## src/rtl/adc_level_monitor_if.sv

```systemverilog
// adc_level_monitor_if: CPU-facing config write and snapshot read bus of adc_level_monitor.
interface adc_level_monitor_if #(
    parameter int unsigned WIN_BITS = 16,
    parameter int unsigned CNT_BITS = 32
);
    logic                cfg_wr;
    logic [3:0]          cfg_addr;
    logic [WIN_BITS-1:0] cfg_data;
    logic [3:0]          rd_idx;
    logic [CNT_BITS-1:0] rd_data;

    // Requester side: issues config writes and selects a snapshot.
    modport master (
        output cfg_wr,
        output cfg_addr,
        output cfg_data,
        output rd_idx,
        input  rd_data
    );

    // Monitor side.
    modport slave (
        input  cfg_wr,
        input  cfg_addr,
        input  cfg_data,
        input  rd_idx,
        output rd_data
    );
endinterface

```

## src/rtl/adc_level_monitor.sv

```systemverilog
// adc_level_monitor: per-window ADC magnitude level counts, overflow count,
// longest overflow run and run-length alarm, all in the adc_clk domain.
// Optional per-window peak magnitude tracking is enabled by ADC_LVL_PEAK_EN.
module adc_level_monitor #(
    parameter int unsigned ADC_BITS = 14,
    parameter int unsigned NLVL     = 4,
    parameter int unsigned WIN_BITS = 16,
    parameter int unsigned CNT_BITS = 32
) (
    input  logic                       adc_clk,
    input  logic                       adc_rst,
    input  logic signed [ADC_BITS-1:0] adc_data,
    input  logic                       adc_ovfl,
    adc_level_monitor_if.slave         bus,
    output logic                       win_done,
    output logic                       ovfl_flag,
    output logic                       run_alarm
);
    localparam int unsigned MAG_BITS = ADC_BITS - 1;
    localparam int unsigned CMP_BITS = (CNT_BITS > WIN_BITS) ? CNT_BITS : WIN_BITS;

    localparam logic [3:0] ADDR_WIN   = 4'd8;
    localparam logic [3:0] ADDR_MASK  = 4'd9;
    localparam logic [3:0] ADDR_ALARM = 4'd10;
    localparam logic [3:0] IDX_OVFL   = 4'd8;
    localparam logic [3:0] IDX_RUN    = 4'd9;

    // Configuration
    logic [MAG_BITS-1:0] thr_q [NLVL];
    logic [WIN_BITS-1:0] win_len_q;
    logic [WIN_BITS-1:0] ovfl_mask_q;
    logic [WIN_BITS-1:0] alarm_len_q;

    // Window accumulators and overflow run tracking
    logic [WIN_BITS-1:0] smp_cnt_q;
    logic [CNT_BITS-1:0] lvl_acc_q [NLVL];
    logic [CNT_BITS-1:0] ovfl_acc_q;
    logic [CNT_BITS-1:0] max_run_q;
    logic [CNT_BITS-1:0] run_q;
    logic                alarm_armed_q;

    // Snapshots seen by the CPU
    logic [CNT_BITS-1:0] lvl_snap_q [NLVL];
    logic [CNT_BITS-1:0] ovfl_snap_q;
    logic [CNT_BITS-1:0] max_run_snap_q;

    // Combinational helpers
    logic [ADC_BITS-1:0] neg_c;
    logic [MAG_BITS-1:0] mag_c;
    logic                cfg_hit_c;
    logic                win_end_c;
    logic                snap_c;
    logic [CNT_BITS-1:0] lvl_nxt_c [NLVL];
    logic [CNT_BITS-1:0] ovfl_nxt_c;
    logic [CNT_BITS-1:0] run_nxt_c;
    logic [CNT_BITS-1:0] max_run_nxt_c;
    logic                alarm_fire_c;

    function automatic logic [CNT_BITS-1:0] sat_inc(input logic [CNT_BITS-1:0] v,
                                                    input logic              en);
        return (en && (v != {CNT_BITS{1'b1}})) ? v + CNT_BITS'(1) : v;
    endfunction

    // Magnitude; the most negative code saturates instead of wrapping to zero.
    always_comb begin
        neg_c = (~adc_data) + ADC_BITS'(1);
        mag_c = adc_data[MAG_BITS-1:0];
        if (adc_data[ADC_BITS-1]) begin
            mag_c = neg_c[ADC_BITS-1] ? {MAG_BITS{1'b1}} : neg_c[MAG_BITS-1:0];
        end
    end

    // A write counts only when it targets a defined register.
    always_comb begin
        cfg_hit_c = 1'b0;
        if (bus.cfg_wr) begin
            if ((bus.cfg_addr == ADDR_WIN) || (bus.cfg_addr == ADDR_MASK) ||
                (bus.cfg_addr == ADDR_ALARM)) begin
                cfg_hit_c = 1'b1;
            end
            for (int i = 0; i < int'(NLVL); i++) begin
                if (bus.cfg_addr == 4'(i)) begin
                    cfg_hit_c = 1'b1;
                end
            end
        end
    end

    // Next accumulator values including the current sample, plus alarm decision.
    always_comb begin
        win_end_c = (smp_cnt_q == win_len_q);
        snap_c    = win_end_c && !cfg_hit_c;
        for (int i = 0; i < int'(NLVL); i++) begin
            lvl_nxt_c[i] = sat_inc(lvl_acc_q[i], mag_c >= thr_q[i]);
        end
        ovfl_nxt_c    = sat_inc(ovfl_acc_q, adc_ovfl);
        run_nxt_c     = adc_ovfl ? sat_inc(run_q, 1'b1) : '0;
        max_run_nxt_c = (run_nxt_c > max_run_q) ? run_nxt_c : max_run_q;
        alarm_fire_c  = alarm_armed_q && (alarm_len_q != '0) &&
                        (CMP_BITS'(run_q) == CMP_BITS'(alarm_len_q));
    end

    // Configuration registers.
    always_ff @(posedge adc_clk or posedge adc_rst) begin
        if (adc_rst) begin
            for (int i = 0; i < int'(NLVL); i++) begin
                thr_q[i] <= '1;
            end
            win_len_q   <= '1;
            ovfl_mask_q <= '1;
            alarm_len_q <= '0;
        end else if (bus.cfg_wr) begin
            for (int i = 0; i < int'(NLVL); i++) begin
                if (bus.cfg_addr == 4'(i)) begin
                    thr_q[i] <= MAG_BITS'(bus.cfg_data);
                end
            end
            case (bus.cfg_addr)
                ADDR_WIN:   win_len_q   <= bus.cfg_data;
                ADDR_MASK:  ovfl_mask_q <= bus.cfg_data;
                ADDR_ALARM: alarm_len_q <= bus.cfg_data;
                default: ;
            endcase
        end
    end

    // Sample counter and accumulators; cleared at window end or on a config restart.
    always_ff @(posedge adc_clk or posedge adc_rst) begin
        if (adc_rst) begin
            smp_cnt_q  <= '0;
            for (int i = 0; i < int'(NLVL); i++) begin
                lvl_acc_q[i] <= '0;
            end
            ovfl_acc_q <= '0;
            max_run_q  <= '0;
        end else if (cfg_hit_c || win_end_c) begin
            smp_cnt_q  <= '0;
            for (int i = 0; i < int'(NLVL); i++) begin
                lvl_acc_q[i] <= '0;
            end
            ovfl_acc_q <= '0;
            max_run_q  <= '0;
        end else begin
            smp_cnt_q  <= smp_cnt_q + WIN_BITS'(1);
            for (int i = 0; i < int'(NLVL); i++) begin
                lvl_acc_q[i] <= lvl_nxt_c[i];
            end
            ovfl_acc_q <= ovfl_nxt_c;
            max_run_q  <= max_run_nxt_c;
        end
    end

    // Overflow run length spans windows; the alarm re-arms once the run breaks.
    always_ff @(posedge adc_clk or posedge adc_rst) begin
        if (adc_rst) begin
            run_q         <= '0;
            alarm_armed_q <= 1'b1;
            run_alarm     <= 1'b0;
        end else begin
            run_q         <= run_nxt_c;
            alarm_armed_q <= (run_q == '0) ? 1'b1 : (alarm_armed_q && !alarm_fire_c);
            run_alarm     <= alarm_fire_c;
        end
    end

    // Snapshot at window end; a coincident config write suppresses it.
    always_ff @(posedge adc_clk or posedge adc_rst) begin
        if (adc_rst) begin
            for (int i = 0; i < int'(NLVL); i++) begin
                lvl_snap_q[i] <= '0;
            end
            ovfl_snap_q    <= '0;
            max_run_snap_q <= '0;
            win_done       <= 1'b0;
            ovfl_flag      <= 1'b0;
        end else begin
            win_done  <= snap_c;
            ovfl_flag <= snap_c &&
                         ((CMP_BITS'(ovfl_nxt_c) & CMP_BITS'(ovfl_mask_q)) != '0);
            if (snap_c) begin
                for (int i = 0; i < int'(NLVL); i++) begin
                    lvl_snap_q[i] <= lvl_nxt_c[i];
                end
                ovfl_snap_q    <= ovfl_nxt_c;
                max_run_snap_q <= max_run_nxt_c;
            end
        end
    end

`ifdef ADC_LVL_PEAK_EN
    localparam logic [3:0] IDX_PEAK = 4'd10;

    logic [MAG_BITS-1:0] peak_q;
    logic [MAG_BITS-1:0] peak_snap_q;
    logic [MAG_BITS-1:0] peak_nxt_c;

    // Peak magnitude including the current sample.
    always_comb begin
        peak_nxt_c = (mag_c > peak_q) ? mag_c : peak_q;
    end

    // Per-window peak, cleared together with the other accumulators.
    always_ff @(posedge adc_clk or posedge adc_rst) begin
        if (adc_rst) begin
            peak_q      <= '0;
            peak_snap_q <= '0;
        end else if (cfg_hit_c || win_end_c) begin
            peak_q <= '0;
            if (snap_c) begin
                peak_snap_q <= peak_nxt_c;
            end
        end else begin
            peak_q <= peak_nxt_c;
        end
    end
`endif

    // Snapshot read mux; undefined indices read as zero.
    always_comb begin
        bus.rd_data = '0;
        for (int i = 0; i < int'(NLVL); i++) begin
            if (bus.rd_idx == 4'(i)) begin
                bus.rd_data = lvl_snap_q[i];
            end
        end
        case (bus.rd_idx)
            IDX_OVFL: bus.rd_data = ovfl_snap_q;
            IDX_RUN:  bus.rd_data = max_run_snap_q;
`ifdef ADC_LVL_PEAK_EN
            IDX_PEAK: bus.rd_data = CNT_BITS'(peak_snap_q);
`endif
            default: ;
        endcase
    end
endmodule

```

## src/flat_wrapper.sv

```systemverilog
// flat-port wrapper written by rule: the top's interface ports become plain ports
module adc_level_monitor_flat 
#(
    parameter int unsigned ADC_BITS = 14,
    parameter int unsigned NLVL     = 4,
    parameter int unsigned WIN_BITS = 16,
    parameter int unsigned CNT_BITS = 32
)
  (adc_clk, adc_rst, adc_data, adc_ovfl, win_done, ovfl_flag, run_alarm, bus_cfg_wr, bus_cfg_addr, bus_cfg_data, bus_rd_idx, bus_rd_data);
  adc_level_monitor_if #(.WIN_BITS(WIN_BITS), .CNT_BITS(CNT_BITS)) bus_i ();
  input  logic adc_clk;
  input  logic adc_rst;
  input  logic signed [ADC_BITS-1:0] adc_data;
  input  logic adc_ovfl;
  output logic win_done;
  output logic ovfl_flag;
  output logic run_alarm;
  input wire logic [$bits(bus_i.cfg_wr)-1:0] bus_cfg_wr;
  input wire logic [$bits(bus_i.cfg_addr)-1:0] bus_cfg_addr;
  input wire logic [$bits(bus_i.cfg_data)-1:0] bus_cfg_data;
  input wire logic [$bits(bus_i.rd_idx)-1:0] bus_rd_idx;
  output wire logic [$bits(bus_i.rd_data)-1:0] bus_rd_data;
  assign bus_i.cfg_wr = bus_cfg_wr;
  assign bus_i.cfg_addr = bus_cfg_addr;
  assign bus_i.cfg_data = bus_cfg_data;
  assign bus_i.rd_idx = bus_rd_idx;
  assign bus_rd_data = bus_i.rd_data;
  adc_level_monitor #(.ADC_BITS(ADC_BITS), .NLVL(NLVL), .WIN_BITS(WIN_BITS), .CNT_BITS(CNT_BITS)) u_core (.adc_clk(adc_clk), .adc_rst(adc_rst), .adc_data(adc_data), .adc_ovfl(adc_ovfl), .bus(bus_i), .win_done(win_done), .ovfl_flag(ovfl_flag), .run_alarm(run_alarm));
endmodule
```

## config.mk

```make
export PLATFORM = asap7
export DESIGN_NAME = adc_level_monitor_flat
export DESIGN_NICKNAME = d
export VERILOG_FILES = /design/src/rtl/adc_level_monitor_if.sv /design/src/rtl/adc_level_monitor.sv /design/src/flat_wrapper.sv
export SDC_FILE = /design/constraint.sdc
export NUM_CORES = 1
export LEC_CHECK = 0
export ABC_AREA = 0
export ABC_CLOCK_PERIOD_IN_PS = 1692
export BUFFER_PORTS_ARGS = -buffer_cell BUFx4_ASAP7_75t_R
export CAP_MARGIN = 20
export CORE_ASPECT_RATIO = 2
export CORE_MARGIN = 0.75
export CORE_UTILIZATION = 43
export CORNER = BC
export DETAILED_ROUTE_END_ITERATION = 8
export HOLD_SLACK_MARGIN = 8.0
export PLACE_DENSITY = 0.65
export SLEW_MARGIN = 20
export SYNTH_ARGS = -nofsm -noshare
export SYNTH_HDL_FRONTEND = slang
export SYNTH_SLANG_ARGS = --single-unit
```

## constraint.sdc

```tcl
# times in ps, capacitances in fF
create_clock -name adc_clk -period 1692 [get_ports adc_clk]
set_clock_uncertainty 15 [all_clocks]
set_input_delay 84.6 -clock adc_clk [delete_from_list [all_inputs] [get_ports adc_clk]]
set_output_delay 84.6 -clock adc_clk [all_outputs]
set_load 0.5 [all_outputs]
```

## asap7_excerpts/config.mk

```make
# From asap7/config.mk (excerpt)
# A value set with ?= is a default, which the design's own settings replace.
export DONT_USE_CELLS          = *x1p*_ASAP7* *xp*_ASAP7*
export DONT_USE_CELLS          += SDF* ICG*
export PLACE_DENSITY ?= 0.60
export MIN_ROUTING_LAYER       ?= M2
export MIN_CLK_ROUTING_LAYER   ?= M4
export MAX_ROUTING_LAYER       ?= M7
```

## asap7_excerpts/tech.lef

```lef
# From asap7/lef/asap7_tech_1x_201209.lef (excerpt)
LAYER M2
  TYPE ROUTING ;
  DIRECTION HORIZONTAL ;
  WIDTH 0.018 ;
  PITCH 0.045 0.036 ;
END M2
LAYER M3
  TYPE ROUTING ;
  DIRECTION VERTICAL ;
  PITCH 0.036 ;
  WIDTH 0.018 ;
END M3
LAYER M4
  TYPE ROUTING ;
  DIRECTION HORIZONTAL ;
  PITCH 0.048 ;
  WIDTH 0.024 ;
END M4
LAYER M5
  TYPE ROUTING ;
  DIRECTION VERTICAL ;
  PITCH 0.048 ;
  WIDTH 0.024 ;
END M5
LAYER M6
  TYPE ROUTING ;
  DIRECTION HORIZONTAL ;
  PITCH 0.064 ;
  WIDTH 0.032 ;
END M6
LAYER M7
  TYPE ROUTING ;
  DIRECTION VERTICAL ;
  PITCH 0.064 ;
  WIDTH 0.032 ;
  TYPE ROUTING ;
  DIRECTION VERTICAL ;
END M7
# From asap7/lef/asap7sc7p5t_28_R_1x_220121a.lef (excerpt)
SITE asap7sc7p5t
  CLASS CORE ;
  SIZE 0.054 BY 0.270 ;
END asap7sc7p5t
```

## asap7_excerpts/setRC.tcl

```tcl
# From asap7/setRC.tcl (excerpt)
# Resistance in kohm and capacitance in fF, per um of wire. Final timing uses extracted values instead.
set_layer_rc -layer M2 -resistance 4.62311E-02 -capacitance 1.84542E-01
set_layer_rc -layer M3 -resistance 3.63251E-02 -capacitance 1.53955E-01
set_layer_rc -layer M4 -resistance 2.03083E-02 -capacitance 1.89434E-01
set_layer_rc -layer M5 -resistance 1.93005E-02 -capacitance 1.71593E-01
set_layer_rc -layer M6 -resistance 1.18619E-02 -capacitance 1.76146E-01
set_layer_rc -layer M7 -resistance 1.25311E-02 -capacitance 1.47030E-01
set_wire_rc -signal -resistance 3.23151E-02 -capacitance 1.73323E-01
set_wire_rc -clock -resistance 5.13971E-02 -capacitance 1.44549E-01
```

## asap7_excerpts/cells.lib

```liberty
/* Parts of the Liberty data used for synthesis and timing (excerpt, values as in the source).
   Cells: for some kinds of gate, the type with the most total area after synthesis. Some cells of
   the worst setup path after synthesis are included. Delay tables are given for some arcs of that
   path. Further tables are examples, with their first few index points only. Units and nominal
   conditions, the same in each file, are given once. Everything else is left out. */
/* asap7/lib/NLDM/asap7sc7p5t_OA_RVT_FF_nldm_211120.lib.gz */
library (asap7sc7p5t_OA_RVT_FF_nldm_211120) {
  delay_model : table_lookup;
  capacitive_load_unit (1,ff);
  leakage_power_unit : "1pW";
  time_unit : "1ps";
  voltage_unit : "1V";
  nom_temperature : 0;
  nom_voltage : 0.77;
  operating_conditions (PVT_0P77V_0C) {
    process : 1;
    temperature : 0;
    voltage : 0.77;
  }
  lu_table_template (delay_template_7x7_x1) {
    variable_1 : input_net_transition;
    variable_2 : total_output_net_capacitance;
  }
  cell (OA21x2_ASAP7_75t_R) {
    area : 0.10206;
    leakage_power () {
      value : 118.393;
    }
    pin (Y) {
      direction : output;
      function : "(A1 * B) + (A2 * B)";
      max_capacitance : 92.16;
      timing () {
        related_pin : "A1";
        timing_sense : positive_unate;
        timing_type : combinational;
        cell_fall (delay_template_7x7_x1) {
          index_1 ("5, 10, 20, 40, 80, 160, 320");
          index_2 ("1.44, 2.88, 5.76, 11.52, 23.04, 46.08, 92.16");
          values ( \
            "16.9888, 19.4744, 23.5925, 30.8285, 44.4644, 71.2803, 124.764", \
            "18.0556, 20.5361, 24.6566, 31.9028, 45.534, 72.3642, 125.871", \
            "20.2547, 22.7275, 26.8179, 34.0033, 47.6281, 74.5127, 127.923", \
            "23.7309, 26.284, 30.5035, 37.8566, 51.5199, 78.3427, 131.831", \
            "29.0106, 31.7012, 36.047, 43.5237, 57.2979, 84.1206, 137.581", \
            "36.7434, 39.6477, 44.2654, 51.9074, 65.7758, 92.7177, 146.326", \
            "48.0763, 51.3305, 56.2412, 64.256, 78.4745, 105.434, 158.912" \
          );
        }
      }
    }
    pin (A1) {
      direction : input;
      capacitance : 0.618357;
    }
    pin (A2) {
      direction : input;
      capacitance : 0.64849;
    }
    pin (B) {
      direction : input;
      capacitance : 0.636321;
    }
  }
}
/* asap7/lib/NLDM/asap7sc7p5t_SIMPLE_RVT_FF_nldm_211120.lib.gz */
library (asap7sc7p5t_SIMPLE_RVT_FF_nldm_250407) {
  lu_table_template (delay_template_7x7) {
    variable_1 : input_net_transition;
    variable_2 : total_output_net_capacitance;
  }
  cell (NAND2x1_ASAP7_75t_R) {
    area : 0.08748;
    cell_leakage_power : 73.0228;
    leakage_power () {
      value : 73.0228;
    }
    pin (Y) {
      direction : output;
      function : "(!A) + (!B)";
      max_capacitance : 46.08;
      timing () {
        related_pin : "A";
        timing_sense : negative_unate;
        timing_type : combinational;
        cell_fall (delay_template_7x7) {
          index_1 ("5, 10, 20, 40, 80, 160, 320");
          index_2 ("0.72, 1.44, 2.88, 5.76, 11.52, 23.04, 46.08");
          values ( \
            "5.66927, 7.16922, 10.1039, 15.9125, 27.5107, 50.6501, 96.9405", \
            "6.52672, 8.19198, 11.166, 17.006, 28.6087, 51.7564, 98.1068", \
            "7.63134, 9.55224, 12.9468, 19.0134, 30.6546, 53.8143, 100.117", \
            "8.94421, 11.3913, 15.4823, 22.4075, 34.6387, 57.8623, 104.193", \
            "9.953, 13.2663, 18.6856, 27.2252, 41.2865, 65.868, 112.31", \
            "9.6086, 14.2916, 21.6946, 33.1222, 50.7565, 79.1378, 128.274", \
            "6.20106, 12.6839, 22.9249, 38.5928, 61.92, 97.5273, 154.559" \
          );
        }
      }
    }
    pin (A) {
      direction : input;
      capacitance : 1.07898;
    }
    pin (B) {
      direction : input;
      capacitance : 1.08055;
    }
  }
  cell (OR5x1_ASAP7_75t_R) {
    area : 0.11664;
    pin (Y) {
      direction : output;
      function : "(A) + (B) + (C) + (D) + (E)";
      max_capacitance : 46.08;
      timing () {
        related_pin : "A";
        timing_sense : positive_unate;
        timing_type : combinational;
        cell_fall (delay_template_7x7) {
          index_1 ("5, 10, 20, 40, 80, 160, 320");
          index_2 ("0.72, 1.44, 2.88, 5.76, 11.52, 23.04, 46.08");
          values ( \
            "24.8194, 27.9999, 33.1568, 41.6579, 56.3827, 83.6684, 137.092", \
            "25.8202, 29.002, 34.1527, 42.6577, 57.3906, 84.6676, 138.089", \
            "28.3299, 31.511, 36.6507, 45.1517, 59.8698, 87.1713, 140.596", \
            "33.325, 36.5633, 41.723, 50.2192, 64.9971, 92.2677, 145.692", \
            "40.8286, 43.9722, 49.1674, 57.8134, 72.8704, 100.342, 153.745", \
            "52.126, 55.4229, 60.6812, 69.2225, 84.1494, 111.89, 165.642", \
            "69.5679, 73.1669, 78.7508, 87.554, 102.501, 129.991, 183.79" \
          );
        }
      }
    }
    pin (A) {
      direction : input;
      capacitance : 0.56734;
    }
    pin (B) {
      direction : input;
      capacitance : 0.522478;
    }
    pin (C) {
      direction : input;
      capacitance : 0.520474;
    }
    pin (D) {
      direction : input;
      capacitance : 0.52088;
    }
    pin (E) {
      direction : input;
      capacitance : 0.561649;
    }
  }
  cell (XOR2x2_ASAP7_75t_R) {
    area : 0.16038;
    cell_leakage_power : 157.72;
    leakage_power () {
      value : 157.72;
    }
    pin (Y) {
      direction : output;
      function : "(A * !B) + (!A * B)";
      max_capacitance : 92.16;
    }
    pin (A) {
      direction : input;
      capacitance : 0.995826;
    }
    pin (B) {
      direction : input;
      capacitance : 1.08174;
    }
  }
}
/* asap7/lib/NLDM/asap7sc7p5t_SEQ_RVT_FF_nldm_220123.lib */
library (asap7sc7p5t_SEQ_RVT_FF_nldm_220123) {
  power_lut_template (passive_power_template_7x1) {
    variable_1 : input_transition_time;
  }
  cell (DFFASRHQNx1_ASAP7_75t_R) {
    area : 0.37908;
    leakage_power () {
      value : 190.671;
    }
    pin (QN) {
      direction : output;
      function : "IQN";
      max_capacitance : 46.08;
    }
    pin (CLK) {
      direction : input;
      capacitance : 0.503152;
      internal_power () {
        when : "(!D * !RESETN * !SETN * !QN)";
        rise_power (passive_power_template_7x1) {
          index_1 ("5, 10");
          values ( \
            "0.3345, 0.32966" \
          );
        }
      }
    }
    pin (D) {
      direction : input;
      capacitance : 0.623429;
    }
    pin (RESETN) {
      direction : input;
      capacitance : 0.802909;
    }
    pin (SETN) {
      direction : input;
      capacitance : 1.16446;
    }
    ff (IQN,IQNN) {
      clear : "!SETN";
      clocked_on : "CLK";
      next_state : "!D";
      preset : "!RESETN";
    }
  }
}
```

=== Use of the excerpt's cells after synthesis ===
{| class="wikitable"
|+ Instances and area
! library cell !! count !! area (sq um)
|-
| DFFASRHQNx1 || 536 || 203.187
|-
| OA21x2 || 345 || 35.211
|-
| NAND2x1 || 326 || 28.518
|-
| XOR2x2 || 149 || 23.897
|-
| OR5x1 || 32 || 3.732
|-
| other types (40) || 1414 || 142.345
|-
| total || 2802 || 436.890
|}

=== Worst setup path after synthesis, arc by arc ===
No wires, ideal clock.

* Path kind: in2reg
* Arrival at the input port: 84.6 ps

{| class="wikitable"
|+ Arcs
! library cell !! arc !! transitions !! slew at the input (ps) !! fanout !! load capacitance (fF) !! cell delay (ps) !! output arrival (ps)
|-
| BUFx2 || A->Y || fall->fall || 0.0 || 9 || 6.23 || 18.4 || 103.0
|-
| OR5x1 || A->Y || fall->fall || 18.4 || 1 || 0.58 || 27.3 || 130.3
|-
| BUFx2 || A->Y || fall->fall || 10.5 || 8 || 7.46 || 23.3 || 153.5
|-
| NOR3x1 || A->Y || fall->rise || 21.4 || 8 || 6.57 || 26.8 || 180.4
|-
| NAND2x1 || A->Y || rise->fall || 45.1 || 5 || 3.45 || 17.3 || 197.6
|-
| NAND2x1 || A->Y || fall->rise || 23.1 || 8 || 8.06 || 33.6 || 231.3
|-
| XNOR2x2 || B->Y || rise->fall || 54.2 || 1 || 0.52 || 30.0 || 261.3
|-
| OR5x1 || C->Y || fall->fall || 7.1 || 1 || 0.62 || 29.7 || 291.0
|-
| OA21x2 || A1->Y || fall->fall || 10.8 || 1 || 0.61 || 16.8 || 307.8
|-
| OA22x2 || B2->Y || fall->fall || 6.1 || 5 || 3.01 || 21.8 || 329.6
|-
| OR2x2 || A->Y || fall->fall || 12.5 || 5 || 2.99 || 21.0 || 350.6
|-
| BUFx2 || A->Y || fall->fall || 12.0 || 10 || 6.28 || 22.3 || 372.9
|-
| OR5x1 || E->Y || fall->fall || 18.6 || 1 || 1.08 || 35.2 || 408.0
|-
| XOR2x2 || B->Y || fall->rise || 13.7 || 2 || 1.21 || 26.1 || 434.1
|-
| OA21x2 || A2->Y || rise->rise || 8.4 || 1 || 0.62 || 14.7 || 448.8
|}

* Data arrival time: 448.8 ps
* Data required time: 1662.3 ps
* Path slack: 1213.5 ps

==> out/qor.yml <==
outcome:
  status: "complete, but fails checks"
  violations: "max-slew violations"
synth:
  synth_compound_area_frac: 0.182
  async_flop_share: 1.00
  synth_seq_cells: 536
  syn_inst: 2802
  synth_comb_area_leader: "simple AND/OR/NAND/NOR gates"
  seq_area_frac_synth: 0.465
  yosysWarnings: 1
  syn-cell-area_um2: 437
  synth_ff_type: "DFFASRHQNx1"
  synth_simple_gate_area_share: 0.229
  synthXorXnorAreaFrac: 0.0739
  yosys.area_share.adder: 0.00571
  syn_avg_cell_area_um2: 0.156
  yosysUniqueCellTypes: 45
drt:
  drt_iter0_drc: 711
  ant_nets: 0
  wl_m3_um: 5720
  drc: 0
  wl_um: 9620
  wl_m2_um: 3180
  m4_length_um: 564
  detail_route.wl_per_cell_um: 2.65
  num_vias: 28051
  drtPass1Iterations: 4
  vias_per_cell: 7.73
sta:
  hold_viol: 0
  hold_slack_ps: 17.7
  tightest_slew_ps: 357
  drv_slew: 41
  fin_crit_sh: 0.401
  worst_slack_ps: 1013
  relSlewSlack: -0.115
  setup_tns_ps: 0
  rsz0062_at_grt: "no"
  setup_viol: 0
  max_freq_mhz: 1470
  fin_crit_ps: 679
place:
  dp_hpwl_um: 6970
  gp_congestion: 0.567
  place_inst: 3578
  port_buffers: 76
  place_ws_ps: 989
  placed_cell_area_um2: 465
clock_tree:
  cts_buffers: 26
  clk_latency_ps: 73
  cts_setup_buffers: 0
  cts.sinks: 536
  cts.repair.resized: 0
  hold_buffers: 0
  path_clk_slew_ps: 19
  root_buffer: "BUFx16f"
  cts_tree: "built"
  htreeDepth: 1
  cts_max_path_buffers: 3
global_route:
  grt_use_total: 0.102
  grt_pass1_wl_um: 14400
  grt_max_degree: 126
  grt_pass1_vias: 24807
  grt_overflow: 0
floorplanning:
  die_h_um: 46.6
  die_w_um: 24.0
  rows: 166
  coreArea_um2: 1010
  ioPinCount: 77
  fp.dieArea_um2: 1120
  start_util: 0.433
pwr:
  switchingPower_mw: 0.342
  leakage_nw: 262
  comb_power_share: 0.227
  swShare: 0.314
  p_clk_frac: 0.382
  seq_power_share: 0.391
  power_density_nw_per_um2: 2260
  peakVddDrop_mv: 1.37
  p_int_mw: 0.747
  p_total_mw: 1.09
min_path:
  min_path_type: "input pin to async pin"
layout:
  fin_cells: 3630
  nNetsFinal: 3320
  n_antenna_cell: 0
  area.growth.synth_to_final_pct: 10.2
  drive_above_1_share: 0.331
  postLayoutCellArea_um2: 481
  fin_util: 0.477
critical_path:
  cp_max_fo: 48
  arrival_ps: 718
  required_ps: 1731
  path_cells: "OR5x1 -> OR4x1 -> AO31x2 -> OR3x1 -> AND3x1 -> XOR2x2 -> AND5x1 -> AND3x1 -> OA21x2 -> OA31x2 -> BUFx3 -> AND2x2 -> OA21x2"
  critical_path.top_delay_family: "simple AND/OR/NAND/NOR gates"
  critPathSlowestCell: "BUFx3"
  start_kind: "flop"
  path_class: "flop to flop"
  cpPeakStageDelay_ps: 73
  worstSetupEndpointType: "flop"
  cp_num_buf_inv: 1
flow_run:
  maxCapViolations: 0
-- placed cells by master (no fill, tap or decap), types with 10 or more instances in the layout --
master       Yosys  layout
NAND2x1        326     325
BUFx4            0      76
XOR2x2         149     149
OA22x2          10      10
OR4x1           92      92
AO21x1          51      51
OR3x1          150     150
OR2x2           61      61
AO221x1         25      25
AND3x1          63      63
XNOR2x2         49      49
OR5x1           32      32
MAJx2           19      19
BUFx24           0      24
AO32x1          11      11
OA21x2         345     345
OAI22x1         99      99
INVx1          107     106
AND5x1          11      11
DFFASRHQNx1    536     536
OA211x2         29      29
TIEHIx1          1     536
NOR3x1          11      11
AND4x1          18      18
OAI21x1         53      53
AOI21x1         16      16
NOR2x2          30      30
NOR2x1          46      46
AND2x2         227     226
BUFx3           13      10
-- power by group through the flow --
stage               clock network [mW]  registers, mW  logic [mW]
floorplan                            0          0.446       0.244
global placement                     0          0.435       0.244
detailed placement                   0          0.435       0.246
CTS                              0.421          0.426       0.246
global route                     0.434          0.426       0.258
finish                           0.416          0.425       0.247
-- path summary, 6_finish.rpt --
kind	start	to	slack (ps)	depth (start not counted)
worst max-delay path	u_core.run_q[1]$_DFF_PP0_	u_core.max_run_q[11]$_DFF_PP0_	1013	13
worst min-delay path	adc_rst	u_core.lvl_snap_q[38]$_DFFE_PP0P_	18	2
worst max register to register	u_core.run_q[1]$_DFF_PP0_	u_core.max_run_q[11]$_DFF_PP0_	1013	13
worst min register to register	u_core.lvl_snap_q[127]$_DFFE_PP0P_	u_core.lvl_snap_q[127]$_DFFE_PP0P_	26	1
max in group asynchronous	adc_rst	u_core.ovfl_snap_q[26]$_DFFE_PP0P_	1306	6
min in group adc_clk	bus_cfg_data[15]	u_core.alarm_len_q[15]$_DFFE_PP0P_	18	2
-- final cells by class --
cell class	instances	area, um^2
Clock buffer	40	13.6
Clock inverter	8	1.25
Fill cell	4977	528
Inverter	107	4.71
Multi-Input combinational cell	1972	214
Sequential cell	536	203
Tap cell	332	9.68
Tie cell	536	23.4
Timing Repair Buffer	99	11.4
-- cell usage after synthesis, types with 51 or more instances --
master,instances,share of area
OAI22x1,99,0.033
OA21x2,345,0.081
OR2x2,61,0.012
OR3x1,150,0.030
OAI21x1,53,0.014
AND3x1,63,0.013
AO21x1,51,0.010
AND2x2,227,0.045
BUFx2,163,0.027
XOR2x2,149,0.055
INVx1,107,0.011
NAND2x1,326,0.065
DFFASRHQNx1,536,0.47
OR4x1,92,0.021
-- registers in the layout, indices dropped and copies added, names as in the netlist, 16 cells and up --
register,count
u_core.lvl_acc_q,128
u_core.lvl_snap_q,128
u_core.thr_q,52
u_core.max_run_q,32
u_core.max_run_snap_q,32
u_core.ovfl_acc_q,32
u_core.ovfl_snap_q,32
u_core.run_q,32
u_core.alarm_len_q,16
u_core.ovfl_mask_q,16
u_core.smp_cnt_q,16
u_core.win_len_q,16
-- per-layer routing --
metal	share of wire	global-route usage	vias to the layer above
M2	0.33	0.208	16674
M5	0.016	0.0144	0
M6	0	0	0
M1	-	-	10086
M3	0.59	0.253	1220
M4	0.059	0.00957	71
M7	0	0	-
-- cell families after synthesis --
logic type | after synthesis
and+or+nand+nor | 1073
AOI/OAI and AO/OA | 679
DFF | 536
buffers and inverters | 293
xor gates and xnor gates | 201
adders and majority gates | 19
other | 1
-- worst register-to-register path, delay by kind of cell, from the launching register on --
family	cells	stage delay [ps]
AOI/OAI and AO/OA	4	156
xor gates and xnor gates	1	30
buffers and inverters	1	80
DFF	1	71
and+or+nand+nor	7	308
(Power assumes the default switching activity.)
